--- src/rtl/m_reduce_arb.sv ---
// Round-robin arbiter for two requesters sharing one serial AND/OR/XOR reduction engine.
// A granted operand is scanned LSB-first, one bit per cycle, and the result is posted on w_led.
module m_reduce_arb #(
  parameter int WIDTH = 5
) (
  input  logic             w_clk,
  input  logic             w_rst,
  input  logic             w_req0,
  input  logic [WIDTH-1:0] w_din0,
  input  logic             w_req1,
  input  logic [WIDTH-1:0] w_din1,
  output logic             w_gnt0,
  output logic             w_gnt1,
  output logic             w_busy,
  output logic             w_vld,
  output logic             w_id,
  output logic [2:0]       w_led
);

  localparam int CW = $clog2(WIDTH) + 1;

  typedef enum logic [1:0] {S_IDLE, S_SCAN, S_DONE} state_t;

  state_t           state_q, state_d;
  logic [WIDTH-1:0] sh_q, sh_d;
  logic [CW-1:0]    cnt_q, cnt_d;
  logic             and_q, and_d, or_q, or_d, xor_q, xor_d;
  logic             last_q, last_d, own_q, own_d, id_q, id_d;
  logic             gnt0_q, gnt0_d, gnt1_q, gnt1_d, vld_q, vld_d;
  logic [2:0]       led_q, led_d;
  logic             any_req, win, bit_b, last_bit;

  always_ff @(posedge w_clk or posedge w_rst) begin
    if (w_rst) state_q <= S_IDLE;
    else       state_q <= state_d;
  end

  always_comb begin
    any_req  = w_req0 | w_req1;
    // On a tie the requester that did not win last time takes the grant.
    win      = (w_req0 & w_req1) ? ~last_q : w_req1;
    last_bit = (cnt_q == CW'(WIDTH - 1));
    state_d  = state_q;
    unique case (state_q)
      S_IDLE:  if (any_req)  state_d = S_SCAN;
      S_SCAN:  if (last_bit) state_d = S_DONE;
      S_DONE:                state_d = S_IDLE;
      default:               state_d = S_IDLE;
    endcase
  end

  always_comb begin
    w_busy = (state_q != S_IDLE);
    w_gnt0 = gnt0_q;
    w_gnt1 = gnt1_q;
    w_vld  = vld_q;
    w_id   = id_q;
    w_led  = led_q;
  end

  always_comb begin
    sh_d   = sh_q;
    cnt_d  = cnt_q;
    and_d  = and_q;
    or_d   = or_q;
    xor_d  = xor_q;
    last_d = last_q;
    own_d  = own_q;
    id_d   = id_q;
    led_d  = led_q;
    gnt0_d = 1'b0;
    gnt1_d = 1'b0;
    vld_d  = 1'b0;
    bit_b  = sh_q[0];
    unique case (state_q)
      S_IDLE: begin
        if (any_req) begin
          sh_d   = win ? w_din1 : w_din0;
          cnt_d  = '0;
          and_d  = 1'b1;
          or_d   = 1'b0;
          xor_d  = 1'b0;
          gnt0_d = ~win;
          gnt1_d = win;
          own_d  = win;
          last_d = win;
        end
      end
      S_SCAN: begin
        and_d = and_q & bit_b;
        or_d  = or_q | bit_b;
        xor_d = xor_q ^ bit_b;
        sh_d  = sh_q >> 1;
        cnt_d = cnt_q + 1'b1;
        if (last_bit) begin
          led_d = {xor_q ^ bit_b, or_q | bit_b, and_q & bit_b};
          id_d  = own_q;
          vld_d = 1'b1;
        end
      end
      default: ;
    endcase
  end

  always_ff @(posedge w_clk or posedge w_rst) begin
    if (w_rst) begin
      sh_q   <= '0;
      cnt_q  <= '0;
      and_q  <= 1'b0;
      or_q   <= 1'b0;
      xor_q  <= 1'b0;
      last_q <= 1'b1;
      own_q  <= 1'b0;
      id_q   <= 1'b0;
      led_q  <= '0;
      gnt0_q <= 1'b0;
      gnt1_q <= 1'b0;
      vld_q  <= 1'b0;
    end else begin
      sh_q   <= sh_d;
      cnt_q  <= cnt_d;
      and_q  <= and_d;
      or_q   <= or_d;
      xor_q  <= xor_d;
      last_q <= last_d;
      own_q  <= own_d;
      id_q   <= id_d;
      led_q  <= led_d;
      gnt0_q <= gnt0_d;
      gnt1_q <= gnt1_d;
      vld_q  <= vld_d;
    end
  end

endmodule

--- config.mk ---
export PLATFORM = ihp-sg13g2
export DESIGN_NAME = m_reduce_arb
export DESIGN_NICKNAME = d
export VERILOG_FILES = /design/src/rtl/m_reduce_arb.sv
export SDC_FILE = /design/constraint.sdc
export NUM_CORES = 1
export LEC_CHECK = 0
export BUFFER_PORTS_ARGS = -buffer_cell sg13g2_buf_2
export CAP_MARGIN = 25
export CORE_AREA = 24 24 87 90
export CTS_BUF_LIST = sg13g2_buf_2 sg13g2_buf_4 sg13g2_buf_8
export DETAILED_ROUTE_END_ITERATION = 6
export DIE_AREA = 0 0 111 114
export HOLD_SLACK_MARGIN = 0.05
export PLACE_DENSITY = 0.72
export SYNTH_ARGS = -nofsm -noshare
export SYNTH_HDL_FRONTEND = slang
export SYNTH_SLANG_ARGS = --single-unit
--- constraint.sdc ---
create_clock -name w_clk -period 1.5 [get_ports w_clk]
set_input_delay 0.3 -clock w_clk [delete_from_list [all_inputs] [get_ports w_clk]]
set_output_delay 0.3 -clock w_clk [all_outputs]
set_load 0.05 [all_outputs]
==> results of run 1 <==
-- routing by layer --
metal	up-vias	wire length, um	GRT usage [%]
Metal1	425	-	-
Metal2	359	1660	9.37
Metal3	8	1520	6.08
Metal4	0	29	0
Metal5	-	0	0
-- per-stage QoR --
| stage | utilization, % | hold slack, ns | worst slack (ns) | cell area (um2) | std cells |
|---|---|---|---|---|---|
| 2_1_floorplan | - | 0.260 | 0.603 | 1870 | 101 |
| 3_3_place_gp | 54.2 | 0.281 | 0.453 | 2060 | 125 |
| 3_5_place_dp | 54.2 | 0.279 | 0.392 | 2060 | 125 |
| 4_1_cts | 55.6 | 0.260 | 0.405 | 2110 | 131 |
| 5_1_grt | 55.6 | 0.243 | 0.332 | 2110 | 131 |
| 6_report | 55.6 | 0.268 | 0.434 | 2110 | 131 |
-- critical path: stages, from the launching register on --
cell,delay (ns)
dfrbpq_1,0.24
nor2_1,0.14
inv_1,0.06
buf_2,0.14
-- layout make-up --
class	count	share of cell area, %
clock buffer	5	2.15
clock inverter	1	0.258
inverter	6	1.63
multi-input combinational	69	31.6
sequential	23	53.3
timing repair buffer	27	11.1
-- cells by family after synthesis --
logic type | after synthesis | synth area share, %
simple gates | 38 | 17.6
flops | 23 | 60.2
compound gates | 27 | 14.2
mux | 4 | 3.98
buf+inv | 9 | 4.07
-- cell usage in the layout, fill, tap and decap left out, types with 6 or more instances in the layout --
master / netlist / final
a21oi_1: 11 / 11
buf_1: 0 / 6
buf_2: 2 / 26
dfrbpq_1: 23 / 23
inv_1: 5 / 6
nand2_1: 10 / 10
nand2b_1: 6 / 6
nor2_1: 7 / 7
o21ai_1: 10 / 10
-- power by group through the flow --
stage          logic [W]  registers (W)  clock network [W]
2_1_floorplan   0.000360        0.00133                  0
3_3_place_gp    0.000557        0.00127                  0
5_1_grt         0.000629        0.00128           0.000216
6_report        0.000563        0.00126           0.000184
4_1_cts         0.000570        0.00126           0.000193
3_5_place_dp    0.000565        0.00128                  0
-- how the worst max path moves through the flow --
| stage | endpoint | slack, ns | cells after the start |
|---|---|---|---|
| 2_1_floorplan | and_q | 0.60 | 1 |
| 3_3_place_gp | sh_q[0] | 0.45 | 5 |
| 3_5_place_dp | sh_q[0] | 0.39 | 5 |
| 4_1_cts | w_busy | 0.40 | 3 |
| 5_1_grt | w_id | 0.33 | 3 |
| 6_report | w_busy | 0.43 | 3 |
-- state kept, by name (all words and copies together), names as in the netlist, 2 cells and up --
name	count
cnt_q	4
state_q	2
sh_q	5
w_led	3
==> results by group, run 1 <==
Clocking
  – Hold bufs inserted after CTS: 0
  – H-tree depth: 2
  – CTS tree: done
  – CTS Buf Count: 5
  – Reg clk slew, reported paths: 0.06 ns
  – Longest Clk Path Bufs: 2
  – Cells resized by post-CTS repair: 0
  – Clk Latency, worst-skew pair: approximately 0.19 ns
  – Clock Sinks: 23
  – CTS Root Cell: buf_2
  – Post-CTS setup buffers: 0

Detailed routing
  – Drt first pass iters: 4
  – Final ANT Viol Nets: 0
  – Post-Route WL: around 3200 um
  – Routed vias: 792
  – Starting DRC count in detailed routing: between 40 and 50
  – Via density: 6.05
  – Routed wire length per instance: around 24 um
  – Drc violations: 0

Place
  – Hpwl dp: 2580 um
  – I/O Buffers: 21
  – RD Place Congestion: 0.512

Synthesis
  – Synth top cells by count: dfrbpq_1, a21oi_1, nand2_1, o21ai_1, nor2_1
  – Synth area leaders: dfrbpq_1, a21oi_1, o21ai_1
  – Mapped cell area: 0.00187 mm2
  – Area leader, netlist: dfrbpq_1
  – Warnings, synthesis: 1
  – Syn Inst Count: slightly above 100
  – Syn_area_per_cell: between 15 and 20 um2
  – Register area share after synthesis: 60.2%
  – Net Count, Synth: 115
  – Count leader, synth: dfrbpq_1
  – Main flop type after synthesis: dfrbpq_1
  – Post-synth top area share: between 60% and 70%
  – Yosys cell types: 22
  – Synthesis-stage register bit count: 23

Worst setup path
  – Worst setup SP type: register
  – CP required: between 1 and 1.5 ns
  – FF-to-FF setup slack: 0.44 ns
  – WS Path Type: register to output port
  – Worst-path maximum fanout: 6
  – Data arrival, critical path: 0.77 ns
  – FF-to-FF Start: state_q[0]
  – Crit. Startpoint: state_q[1]
  – R2R cell count: 3
  – FF-to-FF End: w_id
  – Nature of the critical path endpoint: output port

Run
  – Max-Cap Viols: 0

Timing
  – Max-Slew Margin vs Limit: 89.2%
  – Part of the cycle the worst path needs: 71.1%
  – Post-route minimum period: around 1.1 ns
  – Number of max-fanout violations in the final report: 0
  – Actual slew at the worst max-slew pin: 0.271 ns
  – # setup viols final: 0
  – Fin Setup TNS: 0 ns
  – Fmax: ~940 MHz
  – Worst clock skew: 0.00402 ns
  – Final Slew Violations: 0
  – Final hold viol count: 0
  – RSZ-0062 raised after global routing: no

Worst hold path
  – Hold depth: 3
  – Hold EP: sh_q[2]
  – Min-delay src: w_din0[2]
  – HP Class: input port to register

Floorplan
  – Die height: around 110 um
  – Full die area: approximately 0.013 mm2
  – Core footprint: 0.00380 mm2
  – Initial core utilization: 49.2%
  – # rows: 16
  – I/O Pins: 22
  – TAP cells: 0
  – Die Wd: 111 um

Global routing
  – Antenna violations before repair: 0
  – Vias in the first global route: between 800 and 900
  – Gr usage total: 3.76%
  – Global-route wire length before repair: 5110 um
  – Largest net degree at the start of global routing: 9
  – Aggregate global routing overflow: 0

Pwr
  – Clk pwr share: 9.2%
  – Sw power: 0.000556 W
  – Comb power frac: 28.1%
  – Sw Ratio: 27.7%
  – Maximum VDD drop: 6770 uV
  – Sequential share of power: 62.8%
  – Power density cells: between 900 and 1000 mW/mm2
  – Leakage power total: ~110 nW
  – Internal power: 0.00145 W
  – Power, Total: between 0.002 and 0.0025 W

Finish
  – Fill count: between 200 and 250
  – Multi-input logic area: 668 um2
  – Layout cell share with drive strength beyond 1: around 22%
  – Fin nets: 146
  – Seq. cell area: between 0.001 and 0.0015 mm2
  – Area grow syn2layout: 13.0%
  – N_diodes: 0

Outcome
  – Outcome: finished, final reports clean
Power figures use the tool's default switching activity.
==> run 2: changes to the inputs <==
==> config.mk (replaced) <==
export PLATFORM = ihp-sg13g2
export DESIGN_NAME = m_reduce_arb
export DESIGN_NICKNAME = d
export VERILOG_FILES = /design/src/rtl/m_reduce_arb.sv
export SDC_FILE = /design/constraint.sdc
export NUM_CORES = 1
export LEC_CHECK = 0
export ABC_AREA = 1
export BUFFER_PORTS_ARGS = -buffer_cell sg13g2_buf_2
export CAP_MARGIN = 25
export CORE_MARGIN = 24
export CORE_UTILIZATION = 50
export CTS_BUF_LIST = sg13g2_buf_2 sg13g2_buf_4 sg13g2_buf_8
export DETAILED_ROUTE_END_ITERATION = 6
export HOLD_SLACK_MARGIN = 0.05
export PLACE_DENSITY = 0.78
export SYNTH_ARGS = -nofsm -noshare
export SYNTH_HDL_FRONTEND = slang
export SYNTH_SLANG_ARGS = --single-unit
==> constraint.sdc (replaced) <==
create_clock -name w_clk -period 0.9 [get_ports w_clk]
set_input_delay 0.18 -clock w_clk [delete_from_list [all_inputs] [get_ports w_clk]]
set_output_delay 0.18 -clock w_clk [all_outputs]
set_load 0.05 [all_outputs]
==> run 2 against run 1 <==
  * Die area is 3.5% lower
  * Critical path depth is 3 higher
  * Highest routed layer is now Metal5
  * Largest power group unchanged
  * Flip-flop and latch count stayed put
  * Largest cell class unchanged
  * Critical path type is now register to register
  * Sequential power is 70% higher
==> results by group, run 2 <==
Finish
  – Fin nets: 176 (+21%)
  – Post-Route Utilization: 65.8% (+10 points)
  – Layout cell share with drive strength beyond 1: 32.3% (+10 points)
  – Max reg flops: 5 (unchanged)
  – Most frequent cells in the layout: nand2_1, buf_2, dfrbpq_1
  – Seq. cell area: 0.00113 mm2 (+0.64%)
  – Biggest register: sh_q
  – Commonest non-fill, non-tap cell in the layout: nand2_1
  – Fill count: 173 (-20%)
  – Multi-input logic area: 706 um2 (+5.7%)
  – Area grow syn2layout: 19.1%
  – N_diodes: 0 (unchanged)

Global routing
  – Largest net degree at the start of global routing: 9 (unchanged)
  – Metal3 GRT Util: 5.98% (-0.10 points)
  – Metal2 Use GR: 10.5% (+1.1 points)
  – Aggregate global routing overflow: 0 (unchanged)
  – Global-route wire length before repair: 5230 um (+2.4%)
  – Vias in the first global route: 849 (+3.7%)
  – Metal4 GRT Util: 0% (unchanged)
  – Global route hottest layer: Metal2
  – Antenna violations before repair: 0 (unchanged)
  – Gr usage total: 3.98% (+0.23 points)

Pwr
  – Sw Ratio: 31.0% (+3.3 points)
  – Maximum VDD drop: 9770 uV (+44%)
  – Sequential share of power: 57.7% (-5.1 points)
  – Power density cells: 1590 mW/mm2 (+68%)
  – Leakage power total: 89.9 nW (-21%)
  – Internal power: 0.00256 W (+76%)
  – Clk pwr share: 8.8% (-0.4 points)
  – Sw power: 0.00115 W (+110%)
  – Comb power frac: 33.6% (+5.5 points)

Detailed routing
  – Routed vias: 867 (+9.5%)
  – Final ANT Viol Nets: 0 (unchanged)
  – Routed wire length per instance: 21.1 um (-14%)
  – Drc violations: 0 (unchanged)
  – Via density: 5.39 (-11%)
  – Drt first pass iters: 4 (unchanged)
  – Post-Route WL: 3390 um (+5.6%)
  – Starting DRC count in detailed routing: 68 (+55%)

Clocking
  – CTS Buf Count: 5 (unchanged)
  – Longest Clk Path Bufs: 2 (unchanged)
  – CTS Root Cell: buf_2
  – CTS tree: done
  – Reg clk slew, reported paths: 0.07 ns (about the same)
  – Clock Sinks: 23 (unchanged)
  – H-tree depth: 2 (unchanged)
  – Clk Latency, worst-skew pair: 0.20 ns (about the same)

Floorplan
  – Core footprint: 0.00354 mm2 (-7.0%)
  – Die height: 111 um (-3.1%)
  – Die Wd: 111 um (-0.44%)
  – # rows: 15 (-1)
  – Full die area: 0.0122 mm2 (-3.5%)
  – Initial core utilization: 55.2% (+6.0 points)
  – I/O Pins: 22 (unchanged)
  – TAP cells: 0 (unchanged)

Synthesis
  – Mapped cell area: 0.00195 mm2 (+4.5%)
  – Syn_area_per_cell: 16.1 um2 (-13%)
  – Warnings, synthesis: 1 (unchanged)
  – Synth top cells by count: nand2_1, dfrbpq_1, inv_1
  – Yosys cell types: 17 (-23%)
  – Count leader, synth: nand2_1
  – Syn Inst Count: 121 (+20%)
  – Main flop type after synthesis: dfrbpq_1
  – Synth area leaders: dfrbpq_1, nand2_1, nand3_1
  – Synthesis-stage register bit count: 23 (unchanged)
  – Area leader, netlist: dfrbpq_1
  – Register area share after synthesis: 57.7% (-2.6 points)
  – Net Count, Synth: 135 (+17%)
  – Post-synth top area share: 57.7% (-2.6 points)

Timing
  – Actual slew at the worst max-slew pin: 0.171 ns (-0.0996 ns)
  – Final hold viol count: 0 (unchanged)
  – Final setup margin: 0.0409 ns (-0.393 ns)
  – Part of the cycle the worst path needs: a little over nine tenths
  – Worst clock skew: 0.0133 ns (+0.00929 ns)
  – Number of max-fanout violations in the final report: 0 (unchanged)
  – Fmax: between 1000 and 1500 MHz
  – # setup viols final: 0 (unchanged)
  – Post-route minimum period: 0.859 ns
  – RSZ-0062 raised after global routing: yes
  – Final Slew Violations: 0 (unchanged)
  – Max-Slew Margin vs Limit: 93.2% (+4.0 points)

Worst setup path
  – WS Path Type: register to register
  – Nature of the critical path endpoint: register
  – CP required: 0.97 ns (-0.23 ns)
  – Worst-path maximum fanout: 8 (+2)
  – Worst setup SP type: register
  – Data arrival, critical path: 0.93 ns (+0.16 ns)

Outcome
  – Outcome: finished, final reports clean

Place
  – RD Place Congestion: 0.496 (-3.0%)
  – Hpwl dp: 2600 um (+0.74%)
  – I/O Buffers: 21 (unchanged)
  – DP Worst Slack: 0.0656 ns (-0.326 ns)

Worst hold path
  – HP Class: input port to register

Run
  – Max-Cap Viols: 0 (unchanged)
[run 2: cell types whose count changed after synthesis, moves of 3 or more]
cell	delta
inv_1	+8
nor2b_1	-4
nand3_1	+10
nor2_2	+3
nand2b_1	-4
nand2_1	+19
and2_1	-4
a21oi_1	-6
inv_2	+3
nand2_2	+7
[run 2: worst max-delay path, stage by stage, from the launching register on]
cell	delay (ns)
dfrbpq_2	0.22
inv_2	0.04
nand2_2	0.06
nor3_2	0.13
nand2_2	0.10
buf_8	0.10
o21ai_1	0.09
[run 2: cell type report]
class | count | area share, %
clock buffers | 5 | 1.95
clock inverters | 1 | 0.234
inverters | 19 | 5.53
multi-input cells | 79 | 30.3
flip-flops and latches | 23 | 48.7
repair buffers | 34 | 13.3
[run 2: repair_timing]
action	4_1_cts	5_1_grt
hold buffers	0	0
setup buffers	0	4
endpoints found under the setup margin	0	10
gates resized for setup	0	10
[run 2: path summary, 6_finish.rpt]
kind	startpoint	endpoint	slack, ns	cells past startpoint
hold reg to reg	or_q	or_q	0.30	2
setup / recovery	cnt_q[0]	w_id	0.04	6
setup reg to reg	cnt_q[0]	w_id	0.04	6
hold / removal	w_din1[4]	sh_q[4]	0.21	4
min in group asynchronous	w_rst	state_q[1]	0.32	2
max in group asynchronous	w_rst	w_led[2]	0.38	3
[run 2: logic make-up after synthesis]
group           after synthesis  share of synthesized area [%]
compound gates               17                           8.54
xor+xnor                      1                          0.743
buf+inv                      19                           6.22
flops                        23                           57.7
mux                           1                          0.929
simple gates                 60                           25.9
[run 2: power by group through the flow]
stage | Clock [W] | Sequential [W] | Combinational [W]
2_1_floorplan | 0 | 0.00230 | 0.000671
3_3_place_gp | 0 | 0.00214 | 0.00113
3_5_place_dp | 0 | 0.00215 | 0.00116
4_1_cts | 0.000335 | 0.00212 | 0.00117
5_1_grt | 0.000390 | 0.00216 | 0.00140
6_report | 0.000324 | 0.00214 | 0.00124
[run 2: per-stage QoR]
stage	setup TNS (ns)	instance area (um2)	instances	power [W]	hold slack, ns
after floorplan	0	1950	121	0.00297	0.262
after global placement	0	2210	151	0.00327	0.274
after detailed placement	0	2210	151	0.00331	0.282
after CTS	0	2260	157	0.00363	0.204
after global routing	-0.0269	2330	161	0.00395	0.206
final	0	2330	161	0.00371	0.208
[run 2: per-layer routing]
layer	wire, um	up-vias
Metal2	1980	363
Metal1	-	484
Metal4	98	2
Metal3	1310	18
Metal5	2	-
==> run 3: changes to the inputs <==
==> config.mk (replaced) <==
export PLATFORM = ihp-sg13g2
export DESIGN_NAME = m_reduce_arb
export DESIGN_NICKNAME = d
export VERILOG_FILES = /design/src/rtl/m_reduce_arb.sv
export SDC_FILE = /design/constraint.sdc
export NUM_CORES = 1
export LEC_CHECK = 0
export ABC_AREA = 0
export BUFFER_PORTS_ARGS = -buffer_cell sg13g2_buf_2
export CAP_MARGIN = 25
export CORE_AREA = 24 24 87 90
export CTS_BUF_LIST = sg13g2_buf_2 sg13g2_buf_4 sg13g2_buf_8
export DETAILED_ROUTE_END_ITERATION = 6
export DIE_AREA = 0 0 111 114
export GPL_TIMING_DRIVEN = 0
export HOLD_SLACK_MARGIN = 0.05
export PLACE_DENSITY = 0.75
export SYNTH_ARGS = -nofsm -noshare
export SYNTH_HDL_FRONTEND = slang
export SYNTH_SLANG_ARGS = --single-unit
==> run 3 against run 2 <==
  * First-iteration DRC count rose by 51%
  * Combinational power fell by 5%
  * Utilization fell by 4.7 points
  * Clock power barely moved
  * Setup slack got worse by 0.039 ns
  * Cell count fell by 9.3%
  * Flip-flop and latch count did not move
  * Cell area fell by 0.16%
  * Worst hold slack got worse by 0.065 ns
==> results by group, run 3 (same netlist as run 1, synthesis figures left out) <==
Outcome
  – Outcome: finished, final reports clean

Detailed routing
  – Drt first pass iters: 4 (unchanged)
  – Via density: 6.01 (+12%)
  – Post-Route WL: 3690 um (+8.9%)
  – Drc violations: 0 (unchanged)
  – Routed wire length per instance: 25.3 um (+20%)
  – WL Metal3: 1670 um (+28%)
  – Metal4 wire length: 118 um (+20%)
  – Starting DRC count in detailed routing: 103 (+51%)
  – Wire length on Metal2: 1900 um (-4.2%)
  – Final ANT Viol Nets: 0 (unchanged)
  – Routed vias: 878 (+1.3%)

Worst setup path
  – CP required: 0.99 ns (+0.02 ns)
  – Worst setup SP type: register
  – WS Path Type: register to register
  – Data arrival, critical path: 0.99 ns (+0.06 ns)
  – R2R cell count: 5 (-1)
  – Worst Path Buf+Inv: 2 (unchanged)
  – FF-to-FF Start: cnt_q[2]
  – FF-to-FF End: w_led[2]
  – CP delay by family, top: simple AND/OR/NAND/NOR gates
  – FF-to-FF setup slack: 0.002 ns (-0.04 ns)
  – Nature of the critical path endpoint: register
  – Crit-path slowest cell: dfrbpq_2
  – Worst-path maximum fanout: 5 (-3)
  – Slowest stage delay, CP: 0.23 ns (about the same)
  – Critical-path cell list: inv_4 -> nor4_2 -> and2_1 -> buf_8 -> mux2_1

Global routing
  – Gr usage total: 4.07% (+0.084 points)
  – Vias in the first global route: 867 (+2.1%)
  – Largest net degree at the start of global routing: 9 (unchanged)
  – Global-route wire length before repair: 5430 um (+3.7%)
  – Aggregate global routing overflow: 0 (unchanged)
  – Antenna violations before repair: 0 (unchanged)

Floorplan
  – Die Wd: 111 um (+0.44%)
  – I/O Pins: 22 (unchanged)
  – # rows: 16 (+1)
  – Initial core utilization: 49.2% (-6.0 points)
  – Core footprint: 0.00380 mm2 (+7.5%)
  – TAP cells: 0 (unchanged)
  – Die height: 114 um (+3.2%)
  – Full die area: 0.0127 mm2 (+3.6%)

Timing
  – Fmax: 1110 MHz (-4.4%)
  – Number of max-fanout violations in the final report: 0 (unchanged)
  – Max-Slew Margin vs Limit: 90.2% (-3.0 points)
  – Final setup margin: 0.00152 ns (-0.0394 ns)
  – RSZ-0062 raised after global routing: yes
  – Final Slew Violations: 0 (unchanged)
  – Post-route minimum period: 0.898 ns (+0.0394 ns)
  – Worst clock skew: 0.00579 ns (-0.00752 ns)
  – Final hold viol count: 0 (unchanged)
  – Actual slew at the worst max-slew pin: 0.246 ns (+0.0746 ns)
  – Part of the cycle the worst path needs: 99.8% (+4.4 points)
  – # setup viols final: 0 (unchanged)
  – Fin Setup TNS: 0 ns (unchanged)

Pwr
  – Leakage power total: 107 nW (+20%)
  – Maximum VDD drop: 13,700 uV (+40%)
  – Power density cells: 1550 mW/mm2 (-2.7%)

Finish
  – Biggest register: sh_q
  – Area grow syn2layout: 24.2%
  – Layout cell share with drive strength beyond 1: 31.5% (-0.79 points)
  – Fin nets: 161 (-8.5%)
  – Most frequent cells in the layout: buf_2, dfrbpq_1, buf_1
  – Commonest non-fill, non-tap cell in the layout: buf_2
  – Max reg flops: 5 (unchanged)
  – Finished Layout Cells: 146 (-9.3%)
  – N_diodes: 0 (unchanged)
  – Fill count: 197 (+14%)

Clocking
  – Reg clk slew, reported paths: 0.06 ns (about the same)
  – Clk Latency, worst-skew pair: 0.20 ns (about the same)
  – CTS Buf Count: 5 (unchanged)
  – Hold bufs inserted after CTS: 0 (unchanged)
  – H-tree depth: 2 (unchanged)
  – Longest Clk Path Bufs: 2 (unchanged)
  – Clock Sinks: 23 (unchanged)
  – CTS tree: done
  – CTS Root Cell: buf_2

Worst hold path
  – Hold EP: sh_q[2]
  – Min-delay src: w_din0[2]
  – HP Class: input port to register
  – Hold depth: 3 (-1)

Place
  – Hpwl dp: 2620 um (+0.62%)
  – Post-Place Cells: 128 (-15%)
  – RD Place Congestion: 0.510 (+2.9%)
  – I/O Buffers: 21 (unchanged)
  – DP Worst Slack: -0.158 ns (-0.224 ns)

Run
  – Max-Cap Viols: 0 (unchanged)
==> run 3: repair_timing <==
action,CTS,global route
setup endpoints to repair,14,15
setup buffers,6,6
hold endpoints to repair,0,0
gates resized for setup,8,11
pin swaps,1,6
==> run 3: how the worst max path moves through the flow <==
stage / cells after the start / start / to / slack (ns)
final: 5 / cnt_q[2] / w_led[2] / 0.002
after global routing: 6 / state_q[0] / sh_q[1] / -0.04
after CTS: 5 / state_q[0] / sh_q[4] / 0.006
after detailed placement: 6 / w_req1 / sh_q[0] / -0.16
after global placement: 2 / w_rst / w_vld / -0.09
after floorplan: 4 / cnt_q[0] / w_id / 0.04
==> run 3: through the flow <==
stage | instance area [um2] | utilization (%) | total power (W) | hold WS [ns]
floorplan | 1870 | - | 0.00282 | 0.260
global placement | 2060 | 54.2 | 0.00305 | 0.273
detailed placement | 2100 | 55.3 | 0.00310 | 0.289
CTS | 2220 | 58.4 | 0.00348 | 0.136
global route | 2320 | 61.1 | 0.00379 | 0.129
finish | 2320 | 61.1 | 0.00360 | 0.143
==> run 3: final cells by class <==
type                    instances  area, um2  area share, %
multi-input cells              69        699           30.1
clock buffers                   5       45.4           1.95
flip-flops and latches         23       1130           48.8
inverters                       6       38.1           1.64
clock inverters                 1       5.44          0.234
plain buffers                   3       41.7           1.80
repair buffers                 39        361           15.5
==> run 3: per-layer routing <==
metal,GRT usage (%),vias up,share of wire (%)
Metal5,0,-,0
Metal4,0,0,3.2
Metal3,6.48,20,45
Metal2,10.3,403,51
Metal1,-,455,-
==> run 3: tightest hold or removal path, stage by stage <==
cell     delay, ns
buf_2         0.06
nand2_1       0.03
a21oi_1       0.05
==> run 3: where the power goes <==
part           switching [W]  internal (W)
Clock               0.000212      0.000115
Combinational       0.000635      0.000543
Sequential          0.000169       0.00193
